<file path="src/rtl/regfile_pkg.sv">
// Shared constants for the ID-stage register file and its pending-write scoreboard.
// Latency: n/a (package only).
// Backpressure: n/a (package only).
package regfile_pkg;

    // Default geometry: 32 x 32-bit registers, up to 3 in-flight writes per register.
    localparam int DEF_DATA_W = 32;
    localparam int DEF_ADDR_W = 5;
    localparam int DEF_PEND_W = 2;

    // Hardwired-zero register address.
    localparam int ZERO_REG = 0;

endpackage

</file>
<file path="src/rtl/regfile_scoreboard.sv">
// Per-register pending-write counters with issue/write/flush arbitration and busy lookup.
// Latency: counter updates land at the next clk edge; issue_ready and lookups are combinational.
// Backpressure: issue_ready drops when issue_dst's counter is saturated and no same-cycle write frees a slot.
module regfile_scoreboard
    import regfile_pkg::*;
#(
    parameter int ADDR_W = DEF_ADDR_W,
    parameter int PEND_W = DEF_PEND_W
) (
    input  logic              clk,
    input  logic              rst_n,
    input  logic              we,
    input  logic [ADDR_W-1:0] waddr,
    input  logic              issue_valid,
    input  logic [ADDR_W-1:0] issue_dst,
    input  logic              flush,
    input  logic [ADDR_W-1:0] lookupAddrA,
    input  logic [ADDR_W-1:0] lookupAddrB,
    output logic              issue_ready,
    output logic [PEND_W-1:0] pendCntA,
    output logic [PEND_W-1:0] pendCntB
);

    localparam int                DEPTH     = 2 ** ADDR_W;
    localparam logic [ADDR_W-1:0] ZERO_ADDR = ADDR_W'(ZERO_REG);
    localparam logic [PEND_W-1:0] CNT_MAX   = '1;

    logic [PEND_W-1:0] pendCnt [DEPTH];

    logic wrLive;
    logic issueWrHit;
    logic issueAcc;

    // Writes to the zero register never touch the scoreboard.
    assign wrLive     = we && (waddr != ZERO_ADDR);
    assign issueWrHit = wrLive && (waddr == issue_dst);

    // A saturated counter can still accept an issue when a write retires one slot this cycle.
    assign issue_ready = !((pendCnt[issue_dst] == CNT_MAX) && !issueWrHit);
    assign issueAcc    = issue_valid && issue_ready && (issue_dst != ZERO_ADDR);

    // Counter update: reset/flush clear all; issue+write on same register cancel; decrement never goes below 0.
    always_ff @(posedge clk) begin
        if (!rst_n || flush) begin
            for (int i = 0; i < DEPTH; i++) begin
                pendCnt[i] <= '0;
            end
        end else begin
            for (int i = 0; i < DEPTH; i++) begin
                if (issueAcc && (issue_dst == ADDR_W'(i))) begin
                    if (!issueWrHit) begin
                        pendCnt[i] <= pendCnt[i] + PEND_W'(1);
                    end
                end else if (wrLive && (waddr == ADDR_W'(i)) && (pendCnt[i] != '0)) begin
                    pendCnt[i] <= pendCnt[i] - PEND_W'(1);
                end
            end
        end
    end

    assign pendCntA = (lookupAddrA == ZERO_ADDR) ? '0 : pendCnt[lookupAddrA];
    assign pendCntB = (lookupAddrB == ZERO_ADDR) ? '0 : pendCnt[lookupAddrB];

endmodule

</file>
<file path="src/rtl/regfile_sb.sv">
// ID-stage register file: 2 combinational reads, 1 writeback, zero reg, pending-write scoreboard, branch comparator.
// Latency: reads/compare 0 cycles; writes visible next cycle (same cycle when REGFILE_BYPASS_EN is defined).
// Backpressure: issue_ready from the scoreboard; rs_busy/rt_busy feed the hazard unit's stall decision.
module regfile_sb
    import regfile_pkg::*;
#(
    parameter int DATA_W = DEF_DATA_W,
    parameter int ADDR_W = DEF_ADDR_W,
    parameter int PEND_W = DEF_PEND_W
) (
    input  logic              clk,
    input  logic              rst_n,
    input  logic [ADDR_W-1:0] rs_addr,
    input  logic [ADDR_W-1:0] rt_addr,
    output logic [DATA_W-1:0] rs_data,
    output logic [DATA_W-1:0] rt_data,
    input  logic              we,
    input  logic [ADDR_W-1:0] waddr,
    input  logic [DATA_W-1:0] wdata,
    input  logic              issue_valid,
    input  logic [ADDR_W-1:0] issue_dst,
    output logic              issue_ready,
    input  logic              flush,
    output logic              rs_busy,
    output logic              rt_busy,
    output logic              cmp_eq,
    output logic              cmp_lt
);

    localparam int                DEPTH     = 2 ** ADDR_W;
    localparam logic [ADDR_W-1:0] ZERO_ADDR = ADDR_W'(ZERO_REG);

    logic [DATA_W-1:0] regMem [DEPTH];
    logic [DATA_W-1:0] storRs;
    logic [DATA_W-1:0] storRt;
    logic [PEND_W-1:0] pendRs;
    logic [PEND_W-1:0] pendRt;

    regfile_scoreboard #(
        .ADDR_W (ADDR_W),
        .PEND_W (PEND_W)
    ) u_scoreboard (
        .clk         (clk),
        .rst_n       (rst_n),
        .we          (we),
        .waddr       (waddr),
        .issue_valid (issue_valid),
        .issue_dst   (issue_dst),
        .flush       (flush),
        .lookupAddrA (rs_addr),
        .lookupAddrB (rt_addr),
        .issue_ready (issue_ready),
        .pendCntA    (pendRs),
        .pendCntB    (pendRt)
    );

    // Storage: reset clears every entry; writes to the zero register are dropped. Flush leaves data alone.
    always_ff @(posedge clk) begin
        if (!rst_n) begin
            for (int i = 0; i < DEPTH; i++) begin
                regMem[i] <= '0;
            end
        end else if (we && (waddr != ZERO_ADDR)) begin
            regMem[waddr] <= wdata;
        end
    end

    assign storRs = (rs_addr == ZERO_ADDR) ? '0 : regMem[rs_addr];
    assign storRt = (rt_addr == ZERO_ADDR) ? '0 : regMem[rt_addr];

`ifdef REGFILE_BYPASS_EN
    logic fwdRs;
    logic fwdRt;

    // Same-cycle writeback forwards data and retires its pending slot from the busy view.
    assign fwdRs   = we && (waddr == rs_addr) && (rs_addr != ZERO_ADDR);
    assign fwdRt   = we && (waddr == rt_addr) && (rt_addr != ZERO_ADDR);
    assign rs_data = fwdRs ? wdata : storRs;
    assign rt_data = fwdRt ? wdata : storRt;
    assign rs_busy = (pendRs != '0) && !(fwdRs && (pendRs == PEND_W'(1)));
    assign rt_busy = (pendRt != '0) && !(fwdRt && (pendRt == PEND_W'(1)));
`else
    // Without forwarding, ID sees pre-write storage and registered counters only.
    assign rs_data = storRs;
    assign rt_data = storRt;
    assign rs_busy = (pendRs != '0);
    assign rt_busy = (pendRt != '0);
`endif

    // Branch resolution on the final (possibly forwarded) operands.
    assign cmp_eq = (rs_data == rt_data);
    assign cmp_lt = ($signed(rs_data) < $signed(rt_data));

endmodule

</file>
<file path="config.mk">
export PLATFORM = asap7
export DESIGN_NAME = regfile_sb
export DESIGN_NICKNAME = d
export VERILOG_FILES = /design/src/rtl/regfile_pkg.sv /design/src/rtl/regfile_scoreboard.sv /design/src/rtl/regfile_sb.sv
export SDC_FILE = /design/constraint.sdc
export NUM_CORES = 2
export LEC_CHECK = 0
export BUFFER_PORTS_ARGS = -buffer_cell BUFx2_ASAP7_75t_R
export CAP_MARGIN = 20
export CELL_PAD_IN_SITES_DETAIL_PLACEMENT = 0
export CELL_PAD_IN_SITES_GLOBAL_PLACEMENT = 2
export CORE_MARGIN = 1
export CORE_UTILIZATION = 42
export CORNER = WC
export DETAILED_ROUTE_END_ITERATION = 8
export HOLD_SLACK_MARGIN = 2.0
export MAX_ROUTING_LAYER = M5
export PLACE_DENSITY = 0.85
export SYNTH_ARGS = -nofsm -noshare
export SYNTH_HDL_FRONTEND = slang
export SYNTH_SLANG_ARGS = --single-unit
</file>
<file path="constraint.sdc">
# times in ps, capacitances in fF
create_clock -name clk -period 1025 [get_ports clk]
set_input_delay 102.5 -clock clk [delete_from_list [all_inputs] [get_ports clk]]
set_output_delay 102.5 -clock clk [all_outputs]
set_load 5 [all_outputs]
</file>
# Word level (Yosys, flattened, before mapping)
# Memories as Yosys holds them, arrays and structs flattened.
# Index checks and enable logic that the tools add are counted.
[classes]
add_sub_neg = 64
n_lt_le_gt_ge = 1
n_eq_ne = 65
muxes = 302
bitwise = 64
reduce_logical = 146
[ops]
columns = ["cell", "n"]
rows = [
  ["two-way mux 1 bit", 232],
  ["equality test 5 bit (second input constant)", 32],
  ["two-way mux 2 bit", 66],
  ["logical AND 1 bit", 101],
  ["two-way mux 32 bit", 3],
  ["equality test 5 x 4 -> 1 bit (second input constant)", 16],
  ["nonzero test 2 bit", 34],
  ["adder 2 x 1 -> 2 bit (second input constant)", 32],
  ["bitwise OR 1 bit", 64],
  ["subtractor 2 x 1 -> 2 bit (second input constant)", 32],
  ["equality test 5 x 3 -> 1 bit (second input constant)", 8],
  ["equality test 32 bit", 1],
  ["< comparator 32 bit", 1],
  ["OR reduction 32 bit", 1],
  ["equality test 5 x 2 -> 1 bit (second input constant)", 4],
  ["zero test 5 bit", 4],
  ["equality test 5 x 1 -> 1 bit (second input constant)", 2],
  ["nonzero test 5 bit", 2],
  ["equality test 5 bit", 1],
  ["two-way mux 5 bit", 1],
  ["zero test 1 bit", 3],
  ["equality test 2 bit (second input constant)", 1],
  ["logical OR 1 bit", 1],
]
[word_totals]
reg_bits = 0
ramBits = 1088
input_bits = 57
output_inout_bits = 69
wordCells = 644
memories = 2
[mem_list]
columns = ["name", "depth", "width", "read_ports", "rd_clocked_by_memory_dff", "write_ports", "line", "text"]
rows = [
  ["regMem", 32, 32, 2, 0, 32, "regfile_sb.sv:33", "logic [DATA_W-1:0] regMem [DEPTH];"],
  ["u_scoreboard.pendCnt", 32, 2, 35, 0, 32, "regfile_scoreboard.sv:28", "logic [PEND_W-1:0] pendCnt [DEPTH];"],
]

# Depth between registers and ports, before layout
[logic_depth]
word_depth = 14
depth_mapped = 16
ltp_nobuf = 11

# Hierarchy
# Synthesis repeated with hierarchy kept, for this count alone.
[unflattened]
cells_unflattened = 8695
hier_area_um2 = 975.810
[modules_own_cells]
columns = ["mod", "n_inst", "cells_per_inst", "area_each_um2", "seq_area_each_um2"]
rows = [
  ["regfile_sb", 1, 7783, 876.520, 289.267],
  ["regfile_scoreboard", 1, 912, 99.290, 18.079],
]

# Worst setup path before layout
# Ideal clock, no wire load.
[synth_timing]
path_kind = "input to output"
start = "input rt_addr[1]"
end = "output cmp_lt"
arrival_time_ps = 741.9
required_time_ps = 922.5
setup_slack_ps = 180.6
cell_stages = 13
path_buffers = 3
path_cell_list = "BUFx6f > BUFx3 > BUFx2 > AO21x1 > AO222x2 > OA221x2 > OR3x1 > NAND2x1 > XNOR2x2 > OR4x1 > OA211x2 > OA211x2 > OA22x2"
[synth_via]
elab_chain_cells = 3
elab_cells_between_ends = 4
cone_classes = "order compare: 1; mux: 1; reduce/logical: 1; memory: 1"
[synth_rtl]
columns = ["element", "line", "text"]
rows = [
  ["start: declaration", "regfile_sb.sv:14", "input logic [ADDR_W-1:0] rt_addr,"],
  ["memory read (32 x 32 bit) / zero test 5 bit (equally long branches)", "-", ""],
  ["two-way mux 32 bit *", "regfile_sb.sv:69", "assign storRt = (rt_addr == ZERO_ADDR) ? '0 : regMem[rt_addr];"],
  ["< comparator 32 bit *", "regfile_sb.sv:92", "assign cmp_lt = ($signed(rs_data) < $signed(rt_data));"],
  ["end: declaration", "regfile_sb.sv:27", "output logic cmp_lt"],
]
# Mark *: on every way between the ends. The rest lies on a longest branch, timed or not.

# Worst setup path in the final report
[layout_timing]
start = "input rs_addr[0]"
end = "output cmp_lt"
[layout_via]
elab_chain_cells = 3
elab_cells_between_ends = 4
cone_classes = "order compare: 1; mux: 1; reduce/logical: 1; memory: 1"
[layout_rtl]
columns = ["element", "line", "text"]
rows = [
  ["start: declaration", "regfile_sb.sv:13", "input logic [ADDR_W-1:0] rs_addr,"],
  ["memory read (32 x 32 bit) / zero test 5 bit (equally long branches)", "-", ""],
  ["two-way mux 32 bit *", "regfile_sb.sv:68", "assign storRs = (rs_addr == ZERO_ADDR) ? '0 : regMem[rs_addr];"],
  ["< comparator 32 bit *", "regfile_sb.sv:92", ""],
]
# Marked as above.

==> run_results.csv <==
group,metric,value,unit
power_and_ir_drop,p_leak,12900,nW
floorplanning,die_width,51.7,um
clocking,clkTransAtPathRegs,21,ps
worst_setup_path,r2r_cells,11,
floorplanning,pin_count,126,
global_routing,grt_usage,0.193,
detailed_routing,drt_iter0_markers,2799,
sta,rsz0062_at_grt,"false",
sta,min_period_over_period,0.987,
detailed_routing,wire_per_inst,4.23,um
clocking,hold_buffers,0,
synthesis,ys_seq_elements,1054,
clocking,htreeDepth,3,
global_routing,grt_pass1_wl,47500,um
sta,fin_crit,1012,ps
sta,fin_skew,13.7,ps
worst_setup_path,start_kind,"primary input",
clocking,clk_path_buf_depth,3,
placed_design,dp_hpwl,20400,um
synthesis,postSynthNetCount,9092,
placed_design,post-place-ws,41.5,ps
worst_setup_path,critical_path_required,923,ps
floorplanning,die-area,2670,um2
synthesis,syn_inst,9035,
hold_path,hold_depth,4,
detailed_routing,vias_per_cell,10.2,
outcome,status,"finished, final reports clean",
worst_setup_path,critical_path_arrival,909,ps
clocking,cts_resized,0,
detailed_routing,routed-wl-m4,4450,um
sta,timing.hold.ws,61.0,ps
floorplanning,fp-row-count,183,
power_and_ir_drop,power,2.37,mW
power_and_ir_drop,ir_drop,0.00144,V
detailed_routing,drt-total-wl,34600,um
placed_design,io_buffers,125,
synthesis,synth_area,1040,um2
global_routing,grt_pass1_vias,67497,
clocking,postCtsSetupBuffers,0,
clocking,cts_inserted_buffers,68,
run,maxCapViolCount,0,
sta,final.setup.worst_slack,13.3,ps
placed_design,globalplace.congestion,0.665,
clocking,clk_latency,136,ps
synthesis,syn_avg_cell_area,0.115,um2
floorplanning,core_area,2450,um2
global_routing,grt-ovfl-total,0,
sta,relSlewSlack,0.00882,
synthesis,synth.top_cells.by_area,"DFFHQNx1 (30%), OA211x2 (19%), BUFx2 (13%), NAND2x1 (11%), AO21x1 (7.4%)",
worst_setup_path,path_class,"in2out",
detailed_routing,routed-via-count,83514,
worst_setup_path,crit_path_max_fanout,55,
detailed_routing,drtAntennaViolNets,0,
final_layout,nFillCells,11752,
floorplanning,initial_core_util,0.423,
detailed_routing,first_pass_iters,6,
final_layout,drive_gt1_frac,0.363,
power_and_ir_drop,p_per_area,2400,nW/um2
detailed_routing,drc_errors,0,
floorplanning,die_y,51.7,um
final_layout,n_antenna_cell,0,
synthesis,synthArstFlopShare,0,
clocking,cts-root-buf,"BUFx16f",
sta,setup_viol,0,
detailed_routing,wl_m2,12600,um
synthesis,yosys.area.top_type,"DFFHQNx1",
synthesis,ys_seq_area_frac,0.297,
global_routing,grt_max_degree,124,
detailed_routing,wl_m3,16800,um
synthesis,yosys_warnings,1,
clocking,cts_tree,"done",
clocking,cts_sinks,1054,
sta,worst_slew_pin_slew,317,ps
synthesis,synth_top_area_frac,0.297,
final_layout,final_nets,7711,
sta,fin_setup_tns,0,ps
synthesis,synthFlopType,"DFFHQNx1",
sta,fmax,988,MHz
worst_setup_path,cp-end-kind,"output pin",
sta,slew_violations,0,
final_layout,area_growth,-4.61,%
sta,report.final.hold_viol_count,0,
synthesis,synth.distinct_cells,45,
hold_path,hold_path.class,"in2reg",
area by class of cell:
type	instances	area [um2]	share of cell area
timing repair buffer	451	42.1	0.0426
tap	458	13.4	0.0135
multi-input combinational	5279	554	0.560
clock buffer	105	34.8	0.0352
clock inverter	15	1.84	0.00186
inverter	800	35.4	0.0358
sequential	1054	307	0.311
synthesized netlist by cell type (7+ instances only):
cell	count
AND2x2	165
OA222x2	7
AO22x1	12
OA22x2	14
AND5x1	8
OAI21x1	47
OR2x2	24
INVx1	799
AO221x1	106
OA31x2	28
OR5x1	7
AND4x1	20
OR4x1	19
AOI21x1	15
OA211x2	1709
AOI22x1	11
BUFx3	50
BUFx2	1840
AO32x1	54
MAJx2	11
OR3x1	268
OAI22x1	15
AO21x1	875
OA33x2	18
NOR3x1	8
NAND3x1	19
XNOR2x2	28
AO222x2	33
XOR2x2	8
AND3x1	136
AOI221x1	15
NOR2x1	119
AO31x2	15
AO211x2	7
AOI211x1	38
OA221x2	34
NAND2x1	1271
OA21x2	109
DFFHQNx1	1054
where the power goes:
part / switching [mW] / leakage (nW) / internal [mW] / total [mW]
Clock: 0.376 / 795 / 0.598 / 0.975
Sequential: 0.00880 / 2660 / 0.979 / 0.990
Combinational: 0.237 / 9410 / 0.157 / 0.403
Total: 0.621 / 12900 / 1.73 / 2.37
cell families after synthesis:
family          after synthesis  synth area share
compound gates             3167             0.350
xor+xnor                     36           0.00557
fa+ha+maj                    11           0.00139
buf+inv                    2702             0.169
flops                      1054             0.297
simple gates               2065             0.177
state kept, by name, indices dropped and copies added (netlist names):
| register | cells |
|---|---|
| regMem | 992 |
| u_scoreboard.pendCnt | 62 |
path summary, 6_finish.rpt:
path / start / to / slack (ps)
worst min register to register: u_scoreboard.pendCnt[13][1]$_SDFFCE_PN0P_ / u_scoreboard.pendCnt[13][1]$_SDFFCE_PN0P_ / 93
worst max register to register: u_scoreboard.pendCnt[11][0]$_SDFFCE_PN0P_ / u_scoreboard.pendCnt[27][1]$_SDFFCE_PP0P_ / 253
worst max-delay path: rs_addr[0] / cmp_lt / 13
worst min-delay path: flush / u_scoreboard.pendCnt[28][0]$_SDFFCE_PP0P_ / 61
stage by stage:
stage | cell area, um2 | cells | util
after detailed placement | 952 | 8042 | 0.388
after CTS | 988 | 8162 | 0.403
after global routing | 988 | 8162 | 0.403
after global placement | 952 | 8042 | 0.388
after floorplan | 1040 | 9035 | -
final | 988 | 8162 | 0.403
worst max-delay path, stage by stage:
cell     delay (ps)
BUFx8            46
BUFx6f           48
BUFx6f           68
OA211x2         101
OR3x1            47
AND3x1           28
OR3x1            43
AND2x2           38
AOI22x1          39
OAI21x1          51
OR4x1            65
OA211x2          60
OA22x2           51
BUFx2            45
per-layer routing:
layer | vias up | track usage | share of wire
M6 | 0 | - | 0
M7 | - | - | 0
M4 | 530 | 0.0271 | 0.13
M5 | 0 | 0.0210 | 0.020
M3 | 7563 | 0.307 | 0.49
M2 | 47544 | 0.363 | 0.37
M1 | 27877 | - | -
placed cells by master (no fill, tap or decap), drive strengths merged, types with 5 or more instances in the layout:
cell type,n
DFFHQN,1054
AOI22,11
AND2,165
OA22,14
NOR3,8
NAND3,19
AO22,12
AO211,7
BUF,556
MAJ,11
NOR2,119
OA31,28
OA21,109
AO31,15
AND3,136
NAND2,1272
AO32,54
AND4,20
XOR2,8
AND5,8
AO33,5
AOI221,15
OR5,7
OAI21,47
OA33,18
OR3,268
XNOR2,28
AO222,33
OA211,1709
AO21,875
AO221,106
AOI21,15
INV,814
OR4,19
OAI22,15
OR2,24
AOI211,38
OA221,34
OA222,7
Power figures use the tool's default switching activity.
